This design was run with modified .lib files in place of the original ASAP7 PDK's. Gate delays, capacitances and power were changed (see the excerpt below), so these are not the results of the original ASAP7. The PDK's .lef, .gds and wire RC files are unchanged.

$ cat src/rtl/aes_pkg.sv
// aes_pkg: shared block geometry, sender state type and word-select helper for the AES input port.
package aes_pkg;
  localparam int AES_BLK_BYTES = 16;
  localparam int AES_BLK_WORDS = 4;
  localparam int AES_WORD_W    = 32;
  typedef enum logic {IDLE, SEND} aes_state_e;
  function automatic logic [AES_WORD_W-1:0] aes_word(input logic [8*AES_BLK_BYTES-1:0] blk,
                                                     input logic [1:0] idx);
    return blk[8*AES_BLK_BYTES-1 - AES_WORD_W*idx -: AES_WORD_W];
  endfunction
endpackage

$ cat src/rtl/aes_inport_sync.sv
// aes_inport_sync: two-flop synchronizer with a configurable reset value.
module aes_inport_sync #(
  parameter int           W       = 9,
  parameter logic [W-1:0] RST_VAL = '0
) (
  input  logic         clk,
  input  logic         rst,
  input  logic [W-1:0] d_i,
  output logic [W-1:0] q_o
);
  logic [W-1:0] s1_q, s2_q;
  always_ff @(posedge clk) begin
    if (rst) begin
      s1_q <= RST_VAL;
      s2_q <= RST_VAL;
    end else begin
      s1_q <= d_i;
      s2_q <= s1_q;
    end
  end
  assign q_o = s2_q;
endmodule

$ cat src/rtl/aes_inport.sv
// aes_inport: byte-serial block receiver that bursts each 128-bit block to the AES core as four words.
// Defining AES_INPORT_SYNC_EN adds a 2-flop input synchronizer (+2 cycles latency).
module aes_inport import aes_pkg::*; #(
  parameter int TIMEOUT_W = 16
) (
  input  logic                  clk,
  input  logic                  rst,
  input  logic [7:0]            in_data,
  input  logic                  in_valid,
  output logic [AES_WORD_W-1:0] pass_data,
  output logic                  aes_en,
  output logic                  in_busy,
  output logic                  err_tout
);
  localparam int BW = 8 * AES_BLK_BYTES;
  localparam logic [TIMEOUT_W-1:0] GAP_MAX = '1;
  logic [8:0] in_s;
  logic [7:0] data_s;
  logic valid_s;
`ifdef AES_INPORT_SYNC_EN
  aes_inport_sync #(.W(9), .RST_VAL(9'h100)) u_sync (
    .clk (clk),
    .rst (rst),
    .d_i ({in_valid, in_data}),
    .q_o (in_s)
  );
`else
  assign in_s = {in_valid, in_data};
`endif
  assign valid_s = in_s[8];
  assign data_s  = in_s[7:0];
  aes_state_e state_q, state_d;
  logic valid_q;
  logic [3:0] byte_cnt_q, byte_cnt_d;
  logic [1:0] word_cnt_q, word_cnt_d;
  logic [TIMEOUT_W-1:0] gap_cnt_q, gap_cnt_d;
  logic [BW-1:0] ibuf_q, ibuf_d, obuf_q, obuf_d;
  logic [AES_WORD_W-1:0] pass_data_q, pass_data_d;
  logic aes_en_q, aes_en_d, in_busy_q, in_busy_d, err_tout_q, err_tout_d;
  logic rise, done, expire;
  always_comb begin
    rise        = valid_s & ~valid_q;
    done        = rise && byte_cnt_q == 4'(AES_BLK_BYTES - 1);
    // A byte arriving on the expiry cycle is kept rather than discarded.
    expire      = !rise && byte_cnt_q != 4'd0 && gap_cnt_q == GAP_MAX;
    byte_cnt_d  = expire ? 4'd0 : rise ? byte_cnt_q + 4'd1 : byte_cnt_q;
    gap_cnt_d   = (rise || expire) ? '0
                : (byte_cnt_q != 4'd0 && gap_cnt_q != GAP_MAX) ? gap_cnt_q + 1'b1 : gap_cnt_q;
    ibuf_d      = ibuf_q;
    if (rise) ibuf_d[{~byte_cnt_q, 3'b000} +: 8] = data_s;
    obuf_d      = done ? {ibuf_q[BW-1:8], data_s} : obuf_q;
    state_d     = state_q == IDLE ? (done ? SEND : IDLE)
                : (word_cnt_q == 2'(AES_BLK_WORDS - 1) ? IDLE : SEND);
    word_cnt_d  = state_q == SEND ? word_cnt_q + 2'd1 : 2'd0;
    aes_en_d    = state_d == SEND;
    in_busy_d   = state_d == SEND;
    pass_data_d = aes_en_d ? aes_word(obuf_d, word_cnt_d) : pass_data_q;
    err_tout_d  = expire;
  end
  always_ff @(posedge clk) begin
    if (rst) begin
      state_q     <= IDLE;
      valid_q     <= 1'b1;
      byte_cnt_q  <= '0;
      word_cnt_q  <= '0;
      gap_cnt_q   <= '0;
      ibuf_q      <= '0;
      obuf_q      <= '0;
      pass_data_q <= '0;
      aes_en_q    <= 1'b0;
      in_busy_q   <= 1'b0;
      err_tout_q  <= 1'b0;
    end else begin
      state_q     <= state_d;
      valid_q     <= valid_s;
      byte_cnt_q  <= byte_cnt_d;
      word_cnt_q  <= word_cnt_d;
      gap_cnt_q   <= gap_cnt_d;
      ibuf_q      <= ibuf_d;
      obuf_q      <= obuf_d;
      pass_data_q <= pass_data_d;
      aes_en_q    <= aes_en_d;
      in_busy_q   <= in_busy_d;
      err_tout_q  <= err_tout_d;
    end
  end
  assign pass_data = pass_data_q;
  assign aes_en    = aes_en_q;
  assign in_busy   = in_busy_q;
  assign err_tout  = err_tout_q;
endmodule

$ cat config.mk
export PLATFORM = asap7
export DESIGN_NAME = aes_inport
export DESIGN_NICKNAME = d
export VERILOG_FILES = /design/src/rtl/aes_pkg.sv /design/src/rtl/aes_inport_sync.sv /design/src/rtl/aes_inport.sv
export SDC_FILE = /design/constraint.sdc
export NUM_CORES = 1
export LEC_CHECK = 0
export BUFFER_PORTS_ARGS = -buffer_cell BUFx2_ASAP7_75t_R
export CELL_PAD_IN_SITES_DETAIL_PLACEMENT = 1
export CELL_PAD_IN_SITES_GLOBAL_PLACEMENT = 1
export CORE_ASPECT_RATIO = 0.9
export CORE_MARGIN = 3
export CORE_UTILIZATION = 39
export CORNER = TC
export CTS_CLUSTER_SIZE = 14
export DETAILED_ROUTE_END_ITERATION = 16
export HOLD_SLACK_MARGIN = 8.0
export PLACE_DENSITY_LB_ADDON = 0.1
export SYNTH_ARGS = -nofsm -noshare
export SYNTH_HDL_FRONTEND = slang
export SYNTH_SLANG_ARGS = --single-unit
export TC_NLDM_LIB_FILES = /design/modified/asap7sc7p5t_AO_RVT_TT_nldm_211120.lib /design/modified/asap7sc7p5t_INVBUF_RVT_TT_nldm_220122.lib /design/modified/asap7sc7p5t_OA_RVT_TT_nldm_211120.lib /design/modified/asap7sc7p5t_SIMPLE_RVT_TT_nldm_211120.lib /design/modified/asap7sc7p5t_SEQ_RVT_TT_nldm_220123.lib
export TNS_END_PERCENT = 10
$ cat constraint.sdc
# times in ps, capacitances in fF
create_clock -name clk -period 410 [get_ports clk]
set_clock_uncertainty 15 [all_clocks]
set_input_delay 20.5 -clock clk [delete_from_list [all_inputs] [get_ports clk]]
set_output_delay 20.5 -clock clk [all_outputs]
set_load 2 [all_outputs]
$ cat asap7_excerpts/config.mk
# Some lines of asap7/config.mk
# The design's config.mk overrides what is set with ?=.
export DONT_USE_CELLS          = *x1p*_ASAP7* *xp*_ASAP7*
export DONT_USE_CELLS          += SDF* ICG*
export IO_PLACER_H             ?= M4
export IO_PLACER_V             ?= M5
export PLACE_DENSITY ?= 0.60
export MIN_ROUTING_LAYER       ?= M2
export MIN_CLK_ROUTING_LAYER   ?= M4
export MAX_ROUTING_LAYER       ?= M7
$ cat asap7_excerpts/tech.lef
# Some lines of asap7/lef/asap7_tech_1x_201209.lef
LAYER M1
  TYPE ROUTING ;
  DIRECTION VERTICAL ;
  PITCH 0.036 ;
  WIDTH 0.018 ;
END M1
LAYER M2
  TYPE ROUTING ;
  DIRECTION HORIZONTAL ;
  WIDTH 0.018 ;
  PITCH 0.045 0.036 ;
END M2
LAYER M3
  TYPE ROUTING ;
  DIRECTION VERTICAL ;
  PITCH 0.036 ;
  WIDTH 0.018 ;
END M3
LAYER M4
  TYPE ROUTING ;
  DIRECTION HORIZONTAL ;
  PITCH 0.048 ;
  WIDTH 0.024 ;
END M4
LAYER M5
  TYPE ROUTING ;
  DIRECTION VERTICAL ;
  PITCH 0.048 ;
  WIDTH 0.024 ;
END M5
LAYER M6
  TYPE ROUTING ;
  DIRECTION HORIZONTAL ;
  PITCH 0.064 ;
  WIDTH 0.032 ;
END M6
LAYER M7
  TYPE ROUTING ;
  DIRECTION VERTICAL ;
  PITCH 0.064 ;
  WIDTH 0.032 ;
  TYPE ROUTING ;
  DIRECTION VERTICAL ;
END M7
# Some lines of asap7/lef/asap7sc7p5t_28_R_1x_220121a.lef
SITE asap7sc7p5t
  CLASS CORE ;
  SIZE 0.054 BY 0.270 ;
END asap7sc7p5t
$ cat asap7_excerpts/setRC.tcl
# Some lines of asap7/setRC.tcl
# kohm/um and fF/um, for estimates until the routed wires are extracted.
set_layer_rc -layer M2 -resistance 4.62311E-02 -capacitance 1.84542E-01
set_layer_rc -layer M3 -resistance 3.63251E-02 -capacitance 1.53955E-01
set_layer_rc -layer M4 -resistance 2.03083E-02 -capacitance 1.89434E-01
set_layer_rc -layer M5 -resistance 1.93005E-02 -capacitance 1.71593E-01
set_layer_rc -layer M6 -resistance 1.18619E-02 -capacitance 1.76146E-01
set_layer_rc -layer M7 -resistance 1.25311E-02 -capacitance 1.47030E-01
set_wire_rc -signal -resistance 3.23151E-02 -capacitance 1.73323E-01
set_wire_rc -clock -resistance 5.13971E-02 -capacitance 1.44549E-01
$ cat asap7_excerpts/modified/cells.lib
/* modified .lib: these are not the original PDK's values */
/* An excerpt, not the whole library; the values are the modified ones that the flow read. It holds,
   for a selection of cell families, the type with the most instances after synthesis of run 1. It
   also covers part of the worst setup path after synthesis of run 1. Delay tables are given for
   some arcs of that path, cut to the rows and columns near its slews and loads. The other tables
   are samples, cut to their first index points. All files have the units and conditions of the
   first. Everything else is left out. */
/* /design/modified/asap7sc7p5t_AO_RVT_TT_nldm_211120.lib (modified) */
library (asap7sc7p5t_AO_RVT_TT_nldm_211120) {
  delay_model : table_lookup;
  capacitive_load_unit (1,ff);
  leakage_power_unit : "1pW";
  time_unit : "1ps";
  voltage_unit : "1V";
  nom_voltage : 0.7;
  lu_table_template (delay_template_7x7_x1) {
    variable_1 : input_net_transition;
    variable_2 : total_output_net_capacitance;
  }
  cell (AO21x1_ASAP7_75t_R) {
    area : 0.08748;
    leakage_power () {
      value : 143.173;
    }
    pin (Y) {
      direction : output;
      function : "(A1 * A2) + (B)";
      timing () {
        related_pin : "A1";
        timing_sense : positive_unate;
        timing_type : combinational;
        cell_rise (delay_template_7x7_x1) {
          index_1 ("5, 10");
          index_2 ("0.72, 1.44");
          values ( \
            "15.8188, 18.9236", \
            "16.8699, 19.9732" \
          );
        }
      }
    }
    pin (A1) {
      direction : input;
      capacitance : 0.594947;
    }
    pin (A2) {
      direction : input;
      capacitance : 0.609921;
    }
    pin (B) {
      direction : input;
      capacitance : 0.610689;
    }
  }
}
/* /design/modified/asap7sc7p5t_INVBUF_RVT_TT_nldm_220122.lib (modified) */
library (asap7sc7p5t_INVBUF_RVT_TT_nldm_211120) {
  lu_table_template (delay_template_7x7_x1) {
    variable_1 : input_net_transition;
    variable_2 : total_output_net_capacitance;
  }
  cell (BUFx2_ASAP7_75t_R) {
    area : 0.0729;
    leakage_power () {
      value : 83.2199;
    }
    pin (Y) {
      direction : output;
      function : "A";
    }
    pin (A) {
      direction : input;
      capacitance : 0.55565;
    }
  }
  cell (BUFx3_ASAP7_75t_R) {
    area : 0.08748;
    pin (Y) {
      direction : output;
      function : "A";
      timing () {
        related_pin : "A";
        timing_sense : positive_unate;
        timing_type : combinational;
        cell_fall (delay_template_7x7_x1) {
          index_1 ("10, 20, 40, 80");
          index_2 ("5.76, 11.52, 23.04");
          values ( \
            "21.648, 27.5866, 38.8873", \
            "24.8958, 30.6837, 41.974", \
            "30.6319, 36.5926, 47.7764", \
            "38.6199, 44.7844, 56.078" \
          );
        }
      }
    }
    pin (A) {
      direction : input;
      capacitance : 0.654774;
    }
  }
  cell (INVx1_ASAP7_75t_R) {
    area : 0.04374;
    leakage_power () {
      value : 33.7648;
    }
    pin (Y) {
      direction : output;
      function : "!A";
      timing () {
        related_pin : "A";
        timing_sense : negative_unate;
        timing_type : combinational;
        cell_rise (delay_template_7x7_x1) {
          index_1 ("5, 10");
          index_2 ("0.72, 1.44");
          values ( \
            "8.91022, 12.6952", \
            "11.2222, 14.9845" \
          );
        }
      }
    }
    pin (A) {
      direction : input;
      capacitance : 0.750113;
    }
  }
}
/* /design/modified/asap7sc7p5t_OA_RVT_TT_nldm_211120.lib (modified) */
library (asap7sc7p5t_OA_RVT_TT_nldm_211120) {
  lu_table_template (delay_template_7x7_x1) {
    variable_1 : input_net_transition;
    variable_2 : total_output_net_capacitance;
  }
  power_lut_template (power_template_7x7_x1) {
    variable_1 : input_transition_time;
    variable_2 : total_output_net_capacitance;
  }
  cell (OA211x2_ASAP7_75t_R) {
    area : 0.11664;
    leakage_power () {
      value : 212.318;
    }
    pin (Y) {
      direction : output;
      function : "(A1 * B * C) + (A2 * B * C)";
      timing () {
        related_pin : "A1";
        timing_sense : positive_unate;
        timing_type : combinational;
        cell_rise (delay_template_7x7_x1) {
          index_1 ("20, 40");
          index_2 ("1.44, 2.88");
          values ( \
            "44.5433, 50.5816", \
            "52.9195, 58.9822" \
          );
        }
      }
      internal_power () {
        related_pin : "C";
        when : "(!A1 * A2 * B)";
        rise_power (power_template_7x7_x1) {
          index_1 ("5, 10");
          index_2 ("1.44, 2.88, 5.76");
          values ( \
            "0.262729, 0.271359, 0.282385", \
            "0.259978, 0.268802, 0.280585" \
          );
        }
      }
    }
    pin (A1) {
      direction : input;
      capacitance : 0.658924;
    }
    pin (A2) {
      direction : input;
      capacitance : 0.697826;
    }
    pin (B) {
      direction : input;
      capacitance : 0.531646;
    }
    pin (C) {
      direction : input;
      capacitance : 0.546013;
    }
  }
}
/* /design/modified/asap7sc7p5t_SIMPLE_RVT_TT_nldm_211120.lib (modified) */
library (asap7sc7p5t_SIMPLE_RVT_TT_nldm_211120) {
  lu_table_template (delay_template_7x7_x1) {
    variable_1 : input_net_transition;
    variable_2 : total_output_net_capacitance;
  }
  power_lut_template (power_template_7x7_x1) {
    variable_1 : input_transition_time;
    variable_2 : total_output_net_capacitance;
  }
  cell (AND2x2_ASAP7_75t_R) {
    area : 0.08748;
    pin (Y) {
      direction : output;
      function : "(A * B)";
      timing () {
        related_pin : "B";
        timing_sense : positive_unate;
        timing_type : combinational;
        cell_rise (delay_template_7x7_x1) {
          index_1 ("40, 80");
          index_2 ("2.88, 5.76");
          values ( \
            "30.5523, 36.4685", \
            "36.8573, 42.8188" \
          );
        }
      }
    }
    pin (A) {
      direction : input;
      capacitance : 0.695989;
    }
    pin (B) {
      direction : input;
      capacitance : 0.757904;
    }
  }
  cell (AND4x1_ASAP7_75t_R) {
    area : 0.10206;
    leakage_power () {
      value : 86.6001;
    }
    pin (Y) {
      direction : output;
      function : "(A * B * C * D)";
      internal_power () {
        related_pin : "D";
        rise_power (power_template_7x7_x1) {
          index_1 ("5, 10");
          index_2 ("0.72, 1.44");
          values ( \
            "0.142497, 0.147542", \
            "0.137995, 0.142899" \
          );
        }
      }
    }
    pin (A) {
      direction : input;
      capacitance : 0.856253;
    }
    pin (B) {
      direction : input;
      capacitance : 0.79563;
    }
    pin (C) {
      direction : input;
      capacitance : 0.790998;
    }
    pin (D) {
      direction : input;
      capacitance : 0.817602;
    }
  }
  cell (NAND2x1_ASAP7_75t_R) {
    area : 0.08748;
    leakage_power () {
      value : 108.57;
    }
    pin (Y) {
      direction : output;
      function : "(!A) + (!B)";
      timing () {
        related_pin : "B";
        timing_sense : negative_unate;
        timing_type : combinational;
        cell_rise (delay_template_7x7_x1) {
          index_1 ("10, 20, 40");
          index_2 ("5.76, 11.52, 23.04");
          values ( \
            "35.181, 61.4005, 113.625", \
            "39.273, 65.6498, 117.839", \
            "48.0886, 74.2921, 126.813" \
          );
        }
      }
    }
    pin (A) {
      direction : input;
      capacitance : 1.0991;
    }
    pin (B) {
      direction : input;
      capacitance : 1.09927;
    }
  }
  cell (NOR2x1_ASAP7_75t_R) {
    area : 0.08748;
    leakage_power () {
      value : 103.399;
    }
    pin (Y) {
      direction : output;
      function : "(!A * !B)";
    }
    pin (A) {
      direction : input;
      capacitance : 1.2517;
    }
    pin (B) {
      direction : input;
      capacitance : 1.27147;
    }
  }
  cell (NOR3x1_ASAP7_75t_R) {
    area : 0.16038;
    pin (Y) {
      direction : output;
      function : "(!A * !B * !C)";
      timing () {
        related_pin : "B";
        timing_sense : negative_unate;
        timing_type : combinational;
        cell_fall (delay_template_7x7_x1) {
          index_1 ("20, 40");
          index_2 ("1.44, 2.88, 5.76");
          values ( \
            "20.9455, 26.594, 37.6731", \
            "27.7013, 34.6788, 46.0047" \
          );
        }
      }
    }
    pin (A) {
      direction : input;
      capacitance : 1.6448;
    }
    pin (B) {
      direction : input;
      capacitance : 1.59776;
    }
    pin (C) {
      direction : input;
      capacitance : 1.544;
    }
  }
  cell (OR3x1_ASAP7_75t_R) {
    area : 0.08748;
    leakage_power () {
      value : 75.0777;
    }
    pin (Y) {
      direction : output;
      function : "(A) + (B) + (C)";
      timing () {
        related_pin : "A";
        timing_sense : positive_unate;
        timing_type : combinational;
        cell_rise (delay_template_7x7_x1) {
          index_1 ("5, 10");
          index_2 ("0.72, 1.44");
          values ( \
            "11.442, 14.0739", \
            "12.8831, 15.51" \
          );
        }
      }
    }
    pin (A) {
      direction : input;
      capacitance : 0.910924;
    }
    pin (B) {
      direction : input;
      capacitance : 0.851715;
    }
    pin (C) {
      direction : input;
      capacitance : 0.852156;
    }
  }
  cell (XNOR2x2_ASAP7_75t_R) {
    area : 0.16038;
    leakage_power () {
      value : 302.767;
    }
    pin (Y) {
      direction : output;
      function : "(A * B) + (!A * !B)";
      timing () {
        related_pin : "A";
        timing_sense : positive_unate;
        timing_type : combinational;
        when : "B";
        cell_rise (delay_template_7x7_x1) {
          index_1 ("5, 10, 20");
          index_2 ("1.44, 2.88");
          values ( \
            "18.769, 21.9366", \
            "19.7586, 22.9258", \
            "21.6855, 24.8422" \
          );
        }
      }
    }
    pin (A) {
      direction : input;
      capacitance : 1.245;
    }
    pin (B) {
      direction : input;
      capacitance : 1.20365;
    }
  }
}
/* /design/modified/asap7sc7p5t_SEQ_RVT_TT_nldm_220123.lib (modified) */
library (asap7sc7p5t_SEQ_RVT_TT_nldm_220123) {
  lu_table_template (delay_template_7x7) {
    variable_1 : input_net_transition;
    variable_2 : total_output_net_capacitance;
  }
  power_lut_template (passive_power_template_7x1) {
    variable_1 : input_transition_time;
  }
  cell (DFFHQNx1_ASAP7_75t_R) {
    area : 0.2916;
    leakage_power () {
      value : 218.25;
    }
    pin (QN) {
      direction : output;
      function : "IQN";
      timing () {
        related_pin : "CLK";
        timing_sense : non_unate;
        timing_type : rising_edge;
        cell_rise (delay_template_7x7) {
          index_1 ("5, 10, 20");
          index_2 ("1.44, 2.88, 5.76");
          values ( \
            "61.5926, 71.0369, 86.873", \
            "63.6527, 73.0991, 88.933", \
            "67.5318, 76.9771, 92.8123" \
          );
        }
      }
    }
    pin (CLK) {
      direction : input;
      capacitance : 0.541199;
      internal_power () {
        when : "(!D * !QN)";
        fall_power (passive_power_template_7x1) {
          index_1 ("5, 10");
          values ( \
            "0.832064, 0.827087" \
          );
        }
      }
    }
    pin (D) {
      direction : input;
      capacitance : 0.637057;
    }
    ff (IQN,IQNN) {
      clocked_on : "CLK";
      next_state : "!D";
    }
  }
}
The following results are with the modified .lib, not the original.
== Yosys cells after proc, flatten, opt, wreduce, memory -nomap -nowiden ==
Index checks and enable logic that the tools add are counted.

* Add/sub/neg operators: 5
* Bitwise operators: 3
* Muxes and demuxes: 6
* Shift operators: 3
* Reduce and logical (&&, ||, !) cells: 9
* Equal/unequal tests: 4

{| class="wikitable"
|+ Operators by type and width
! operator !! number
|-
| $shiftx 159x33->32 || 1
|-
| $bwmux 128 || 1
|-
| $mux 128 || 1
|-
| $shift 8x9->128 const A || 1
|-
| $shiftx 8x9->128 || 1
|-
| $add 16x1->16 const B || 1
|-
| $eq 16x16->1 const B || 1
|-
| $ne 16x16->1 const B || 1
|-
| $neg 7->9 || 1
|-
| $sub 7x7->8 const A || 1
|-
| $add 4x1->4 const B || 1
|-
| $eq 4x4->1 const B || 1
|-
| $logic_and 1x1->1 || 4
|-
| $not 4->4 || 1
|-
| $reduce_bool 4->1 || 1
|-
| $reduce_or 2->1 || 2
|-
| $mux 1 || 3
|-
| $add 2x1->2 const B || 1
|-
| $eq 2x2->1 const B || 1
|-
| $mux 2 || 1
|-
| $and 1x1->1 || 1
|-
| $logic_not 1->1 || 1
|-
| $logic_or 1x1->1 || 1
|-
| $not 1->1 || 1
|}

* Register bits after elaboration: 313
* Logic and storage cells: 39
* Output and inout bits: 35
* Input port bits: 11

== Depth between registers and ports, before layout ==
Gate-level depths: netlist of run 1.

* Depth after elaboration: 7
* Mapped depth: 10
* Gate-level depth less buffers: 5

== Worst setup path after synthesis of run 1 ==
No wires, ideal clock.

* Path type: reg2reg
* Start: register byte_cnt_q[1]
* End: register ibuf_q[110]
* Stages on the path, launching flop included: 9
* Clock period less this slack: 377.3 ps
* Library setup time: 25.0 ps
* Path buffers: 4
* Setup slack: 32.7 ps
* Required time: 370.0 ps
* Arrival time: 337.3 ps
* Cell sequence: DFFHQNx1 > BUFx3 > NOR3x1 > BUFx3 > BUFx2 > BUFx2 > NAND2x1 > AND2x2 > OA211x2

* Longest elaborated chain between the ends: 4
* Elaborated cells between the ends (all ways): 5
* Those cells by class: add/sub (1); shift (2); mux (1); bitwise (1)

{| class="wikitable"
|+ RTL lines
! what !! RTL line !! text
|-
| from (decl) || aes_inport.sv:34 || <nowiki>logic [3:0] byte_cnt_q, byte_cnt_d;</nowiki>
|-
| from (signal assigned) || aes_inport.sv:76 || <nowiki>byte_cnt_q <= byte_cnt_d;</nowiki>
|-
| $not 4->4 (*) || aes_inport.sv:50 || <nowiki>if (rise) ibuf_d[{~byte_cnt_q, 3'b000} +: 8] = data_s;</nowiki>
|-
| $neg 7->9 (*) || aes_inport.sv:50 ||
|-
| $shiftx 8x9->128 / $shift 8x9->128 (equally long branches) || aes_inport.sv:50 ||
|-
| $bwmux 128 (*) || aes_inport.sv:50 ||
|-
| to (signal assigned) || aes_inport.sv:79 || <nowiki>ibuf_q <= ibuf_d;</nowiki>
|-
| to (decl) || aes_inport.sv:37 || <nowiki>logic [BW-1:0] ibuf_q, ibuf_d, obuf_q, obuf_d;</nowiki>
|}

Every way passes the cells marked *; elsewhere a longest branch is shown, timed or not.
A chain may end at the register's enable or synchronous reset.

== Worst setup path in the final report of run 1 ==
* Start: register byte_cnt_q[1]
* End: register pass_data_q[27], in the netlist pass_data[27]

* Longest elaborated chain between the ends: 4
* Elaborated cells between the ends (all ways): 6
* Those cells by class: eq/ne (1); shift (1); mux (3); reduce/logical (1)

{| class="wikitable"
|+ RTL lines
! what !! RTL line !! text
|-
| $eq 4x4->1 (*) || aes_inport.sv:43 || <nowiki>done = rise && byte_cnt_q == 4'(AES_BLK_BYTES - 1);</nowiki>
|-
| $logic_and 1x1->1 (*) || aes_inport.sv:43 ||
|-
| $mux 128 / $mux 1 (equally long branches) || aes_inport.sv:51, aes_inport.sv:52 ||
|-
| $shiftx 159x33->32 / $mux 1 (equally long branches) || aes_pkg.sv:9, aes_inport.sv:52 ||
|-
| to (signal assigned) || aes_inport.sv:81 || <nowiki>pass_data_q <= pass_data_d;</nowiki>
|-
| to (decl) || aes_inport.sv:38 || <nowiki>logic [AES_WORD_W-1:0] pass_data_q, pass_data_d;</nowiki>
|}

Marked as above.

== The excerpt's cells in the synthesized netlist of run 1 ==
{| class="wikitable"
|+ Instances and area
! library cell !! number !! total area (um^2)
|-
| DFFHQNx1 || 305 || 88.938
|-
| BUFx2 || 141 || 10.279
|-
| AND4x1 || 133 || 13.574
|-
| NAND2x1 || 117 || 10.235
|-
| OA211x2 || 102 || 11.897
|-
| NOR2x1 || 88 || 7.698
|-
| AO21x1 || 79 || 6.911
|-
| NOR3x1 || 66 || 10.585
|-
| INVx1 || 55 || 2.406
|-
| AND2x2 || 31 || 2.712
|-
| OR3x1 || 23 || 2.012
|-
| BUFx3 || 12 || 1.050
|-
| XNOR2x2 || 4 || 0.642
|-
| types not in the excerpt (18) || 226 || 38.141
|-
| all cells || 1382 || 207.080
|}

== Worst setup path after synthesis of run 1, arc by arc ==
No wires, ideal clock.

* Path type: reg2reg
* Clock arrival at the launching flip-flop: 0.0 ps

{| class="wikitable"
|+ Arcs
! library cell !! timing arc !! edge in and out !! slew at the input (ps) !! load capacitance (fF) !! arc delay (ps)
|-
| DFFHQNx1 || CLK to QN || rise to rise || 0.0 || 1.49 || 59.9
|-
| BUFx3 || A to Y || rise to rise || 30.0 || 8.98 || 30.3
|-
| NOR3x1 || B to Y || rise to fall || 27.2 || 1.77 || 24.8
|-
| BUFx3 || A to Y || fall to fall || 28.0 || 6.04 || 27.5
|-
| BUFx2 || A to Y || fall to fall || 16.4 || 7.26 || 29.6
|-
| BUFx2 || A to Y || fall to fall || 25.4 || 8.29 || 33.9
|-
| NAND2x1 || B to Y || fall to rise || 28.5 || 6.85 || 48.0
|-
| AND2x2 || B to Y || rise to rise || 78.1 || 4.61 || 40.1
|-
| OA211x2 || A1 to Y || rise to rise || 24.9 || 0.64 || 43.2
|}

* Arrival time: 337.3 ps
* Required time: 370.0 ps
* Setup slack: 32.7 ps

The following results are with the modified .lib, not the original.
==> flow_summary.json, run 1 <==
{
  "status": "complete, but fails checks",
  "violations": "setup timing",
  "power_frac_comb_pct": 3.5,
  "regToRegStartpoint": "byte_cnt_q[1]",
  "worstMarginPinSlew_ps": 235,
  "mostFrequentLayoutCell": "DFFHQNx1",
  "vdd.ir_drop.worst_mv": 4.05,
  "place_area_um2": 212,
  "num_rows": 80,
  "wl_mm": 5.31,
  "synth_comb_area_leader": "compound AO/OA/AOI/OAI gates",
  "synth_flop_cell": "DFFHQNx1",
  "synth-seq-cells": 305,
  "grt_pass1_vias": 12435,
  "seq_area_um2": 89.0,
  "p_sw_share_pct": 18.0,
  "vias": 13920,
  "fin_crit_sh_pct": 101,
  "p_clk_share_pct": 41.9,
  "critPathSlowestCell": "DFFHQNx1",
  "critPathMaxStageDelay_ps": 81,
  "wl_m2_mm": 2.34,
  "port_buffers": 45,
  "path_max_fanout": 10,
  "finalHoldViolCount": 0,
  "synthTopCellsByArea": "DFFHQNx1 43%, OA31x2 6.8%, AND4x1 6.6%",
  "clock_latency_ps": 88,
  "fmax_mhz": 2420,
  "p_seq_share_pct": 54.5,
  "min_to": "ibuf_q[39]",
  "p_leak_uw": 0.211,
  "die-area_um2": 844,
  "ant_nets": 0,
  "start_util_pct": 39.5,
  "path_clk_slew_ps": 13,
  "seq_area_frac_synth_pct": 42.9,
  "io_pins": 46,
  "holdCritStartpoint": "in_data[7]",
  "finalWorstSetupSlack_ps": -3.35,
  "cp_cell_sequence": "OR3x2 > BUFx6f > BUFx3 > OA31x2 > OA33x2 > OA221x2 > OAI22x1",
  "r2r-end": "pass_data[27]",
  "drcViolationCount": 0,
  "crit_buf_inv": 2,
  "wl_per_cell_um": 3.35,
  "antenna_cells": 0,
  "syn_to_final_growth_pct": 8.20,
  "synth_xor_area_share_pct": 0.542,
  "synthAdderAreaFrac_pct": 0,
  "grt_pass1_wl_mm": 7.78,
  "setup_viol": 5,
  "grt-ovfl-total": 0,
  "yosys.area.top_type": "DFFHQNx1",
  "r2r_slack_ps": -3,
  "dr.pass1.iters": 4,
  "netlist_instances": 1382,
  "arrival_ps": 459,
  "whs_path_depth": 4,
  "synth_top_area_share_pct": 42.9,
  "core_um2": 524,
  "post-route-util_pct": 42.8,
  "power.internal_uw": 1950,
  "hp-class": "primary input to register",
  "wl_m3_mm": 2.55,
  "power_switching_uw": 426,
  "synth_compound_area_share_pct": 25.3,
  "vias_per_cell": 8.77,
  "post_synth.cell_area_avg_um2": 0.150,
  "cap_violations": 0,
  "drt-initial-drc-count": 285,
  "cp.required_ps": 456,
  "syn_nets": 1393,
  "place.gp.congestion": 0.544,
  "rsz0062_at_grt": "true",
  "yosys.area_share.simple_pct": 23.9,
  "post-route-min-period_ps": 413,
  "relSlewSlack_pct": 26.6,
  "cts_tree": "done",
  "htreeDepth": 1,
  "ff2ff_path_depth": 7,
  "cp-end-kind": "register",
  "clk_path_buf_depth": 3,
  "syn_area_um2": 207,
  "track_usage_pct": 7.25,
  "total_power_uw": 2370,
  "num-fill-cells": 2901,
  "ys_warn_count": 1,
  "slew_violations": 0,
  "cp-start-kind": "register",
  "cts_sinks": 305,
  "die_x_um": 30.3,
  "ys_types": 31,
  "grt_max_degree": 61,
  "criticalPathCategory": "register to register",
  "multi_input_area_um2": 103,
  "final_cell_mix": "304 x DFFHQNx1, 131 x AND4x1, 117 x NAND2x1, 102 x OA211x2, 88 x NOR2x1",
  "hold_slack_ps": 12.8,
  "die_h_um": 27.9,
  "wl_m4_um": 292,
  "ctsRootBufferMaster": "BUFx8",
  "hpwlAfterDp_mm": 3.22,
  "critPathTopFamily": "compound AO/OA/AOI/OAI gates",
  "synthArstFlopShare_pct": 0,
  "drive_gt1_share_pct": 35.0,
  "pwr_density_cell_nw_per_um2": 10600,
  "fin_area_um2": 224,
  "final_nets": 1430,
  "numCtsBuffers": 25
}
## worst min-delay path, delay by kind of cell
family                 cells  cell delay, ps
AO/OA/AOI/OAI              1              46
AND/OR/NAND/NOR            1              24
buffers and inverters      2              35
## synthesized netlist by cell type (all sizes together) (32+ instances only)
| master | count |
|---|---|
| NOR3 | 66 |
| OA221 | 32 |
| NAND2 | 117 |
| AND4 | 133 |
| AO21 | 79 |
| NOR2 | 88 |
| OA31 | 64 |
| OAI22 | 32 |
| DFFHQN | 305 |
| BUF | 161 |
| INV | 56 |
| OA33 | 32 |
| OA211 | 102 |
## metal layers
metal | share of wire [%] | up-vias | global-route usage [%]
M1 | - | 5128 | -
M2 | 44 | 8212 | 17.5
M3 | 48 | 495 | 14.7
M4 | 5.5 | 85 | 1.62
M5 | 2.5 | 0 | 1.19
M6 | 0 | 0 | 0
M7 | 0 | - | 0
## metrics by stage
step	worst slack [ps]	instances	TNS, ps
2_1_floorplan	32.7	1382	0
4_1_cts	1.11	1576	0
3_5_place_dp	11.5	1510	0
3_3_place_gp	13.7	1510	0
6_report	-3.35	1587	-5.61
5_1_grt	-7.75	1587	-134
## flip-flops by register name (all words and copies together) (netlist names)
name	cells
obuf_q	128
ibuf_q	120
pass_data	32
gap_cnt_q	16
byte_cnt_q	4
word_cnt_q	2
err_tout	1
in_busy	1
valid_q	1
## how the worst max path moves through the flow
stage | start | end | slack [ps] | cells after the start
2_1_floorplan | byte_cnt_q[1] | ibuf_q[110] | 33 | 8
3_3_place_gp | byte_cnt_q[1] | pass_data[27] | 14 | 7
3_5_place_dp | byte_cnt_q[1] | pass_data[26] | 11 | 7
4_1_cts | byte_cnt_q[1] | pass_data[19] | 1 | 7
5_1_grt | byte_cnt_q[1] | pass_data[26] | -8 | 7
6_report | byte_cnt_q[1] | pass_data[27] | -3 | 7
## cells by family after synthesis
kind of cell / Yosys count
AO/OA/AOI/OAI: 366
buffers and inverters: 217
XOR/XNOR: 7
flip-flops: 305
AND/OR/NAND/NOR: 487
## power groups by stage
stage,sequential [uW],combinational (uW),clock (uW)
after global routing,1290,87.0,1030
after detailed placement,1330,75.5,0
final,1290,84.0,995
after global placement,1330,75.4,0
after CTS,1300,84.0,1010
after floorplan,1330,62.7,0
## final cells by class
type / count / area share (%)
Timing Repair Buffer: 171 / 7.20
Tap cell: 160 / 2.08
Clock buffer: 33 / 3.64
Inverter: 56 / 1.14
Multi-Input combinational cell: 860 / 46.0
Clock inverter: 2 / 0.208
Sequential cell: 305 / 39.7
## timing repair
| action | 4_1_cts | 5_1_grt |
|---|---|---|
| setup endpoints to repair | 2 | 31 |
| hold endpoints to repair | 112 | 2 |
| hold buffers | 30 | 1 |
| resized for setup | 0 | 10 |
| setup buffers | 1 | 10 |
| pin swaps | 0 | 25 |
(Power assumes the default switching activity.)
==> run 2, diff against run 1 <==
Settings changed: HOLD_SLACK_MARGIN 8.0 to unset, PLACE_DENSITY set to 0.73, PLACE_DENSITY_LB_ADDON 0.1 to unset, SKIP_LAST_GASP set to 1.
The following results are with the modified .lib, not the original.
==> flow_summary.json, run 2 (synthesis results as in run 1) <==
{
  "ant_nets": 0,
  "grt_max_degree": 73,
  "grt_pass1_wl_mm": 7.40,
  "cts_tree": "done",
  "cts_sinks": 305,
  "critPathMaxStageDelay_ps": 78,
  "largest_register_ffs": 128,
  "pwr_density_cell_nw_per_um2": 10600,
  "syn_to_final_growth_pct": 7.20,
  "crit_buf_inv": 2,
  "htreeDepth": 1,
  "vias_per_cell": 8.78,
  "fin_crit_sh_pct": 99.4,
  "die_h_um": 27.9,
  "num_rows": 80,
  "placedCellCount": 1498,
  "clock_latency_ps": 85,
  "numCtsBuffers": 25,
  "track_usage_pct": 6.70,
  "final_cell_mix": "304 x DFFHQNx1, 133 x AND4x1, 117 x NAND2x1, 102 x OA211x2, 88 x NOR2x1",
  "hpwlAfterDp_mm": 3.08,
  "relSlewSlack_pct": -15.7,
  "post-route-util_pct": 42.4,
  "antenna_cells": 0,
  "hp-class": "primary input to register",
  "drive_gt1_share_pct": 33.9,
  "grt_pass1_vias": 12718,
  "largest-register": "obuf_q",
  "rsz0062_at_grt": "true",
  "clk_path_buf_depth": 3,
  "mostFrequentLayoutCell": "DFFHQNx1",
  "cp-start-kind": "register",
  "p_leak_uw": 0.209,
  "io_pins": 46,
  "total_power_uw": 2350,
  "cp-end-kind": "register",
  "die-area_um2": 844,
  "criticalPathCategory": "register to register",
  "path_clk_slew_ps": 12,
  "cap_violations": 0,
  "core_um2": 524,
  "path_max_fanout": 11,
  "drcViolationCount": 0,
  "post-route-min-period_ps": 407,
  "worstMarginPinSlew_ps": 370,
  "fmax_mhz": 2450,
  "cp_cell_sequence": "OR3x1 > BUFx6f > BUFx3 > OA31x2 > OA33x2 > OA221x2 > OAI22x1",
  "cp.required_ps": 453,
  "die_x_um": 30.3,
  "place.gp.congestion": 0.560,
  "start_util_pct": 39.5,
  "critPathTopFamily": "compound AO/OA/AOI/OAI gates",
  "vias": 13764,
  "final_nets": 1411,
  "arrival_ps": 450,
  "drt-initial-drc-count": 351,
  "ctsRootBufferMaster": "BUFx8",
  "wl_mm": 4.93,
  "critPathSlowestCell": "DFFHQNx1",
  "wl_per_cell_um": 3.14,
  "vdd.ir_drop.worst_mv": 3.92,
  "finalHoldViolCount": 0,
  "slew_violations": 42,
  "grt-ovfl-total": 0,
  "dr.pass1.iters": 4,
  "status": "complete, but fails checks",
  "setup_viol": 0,
  "stdcell_count": 1568,
  "port_buffers": 45,
  "violations": "slew limit"
}
## run 2: report_power, final
group	leakage, uW	switching (uW)	internal [uW]
registers	0.0635	1.84	1290
clock network	0.00771	349	624
logic	0.138	55.3	24.3
## run 2: worst paths after layout
| kind | startpoint | endpoint | slack [ps] | depth (start not counted) |
|---|---|---|---|---|
| hold reg to reg | gap_cnt_q[15] | gap_cnt_q[15] | 49 | 1 |
| setup reg to reg | byte_cnt_q[2] | pass_data[0] | 3 | 7 |
| setup / recovery | byte_cnt_q[2] | pass_data[0] | 3 | 7 |
| hold / removal | in_data[3] | ibuf_q[115] | 4 | 4 |
## run 2: cell type report
cell class                 count  area [um2]
fill                        2834         302
tap                          160        4.67
sequential                   305        89.0
multi-input combinational    860         103
clock buffer                  34        8.24
inverter                      56        2.55
clock inverter                 1      0.0583
timing repair buffer         152        14.4
## run 2: metrics by stage
stage                     TNS, ps  hold WS [ps]  setup slack, ps  area (um2)
after floorplan                 0          11.6             32.7         207
after CTS                       0         0.267             3.15         221
final                           0          4.21             2.64         222
after detailed placement        0          26.6             8.03         211
after global placement          0          26.2             9.23         211
after global routing        -10.3          1.01            -2.04         222
## run 2: layer usage
metal | wire, um | vias to the layer above | GRT usage, %
M3 | 2430 | 646 | 14.0
M5 | 134 | 0 | 1.34
M7 | 0 | - | 0
M1 | - | 5090 | -
M2 | 1950 | 7940 | 15.3
M4 | 405 | 88 | 1.70
M6 | 0 | 0 | 0
## run 2: what timing repair did
item / 4_1_cts / 5_1_grt
setup buffers: 4 / 7
hold buffers: 24 / 0
gates resized for setup: 0 / 1
endpoints found under the hold margin: 68 / 0
pin swaps: 0 / 11
endpoints found under the setup margin: 17 / 41
## run 2: worst min-delay path: cells and delay by family
family	cells	cell delay [ps]
and+or+nand+nor	1	17
buffers and inverters	2	43
AOI/OAI and AO/OA	1	29
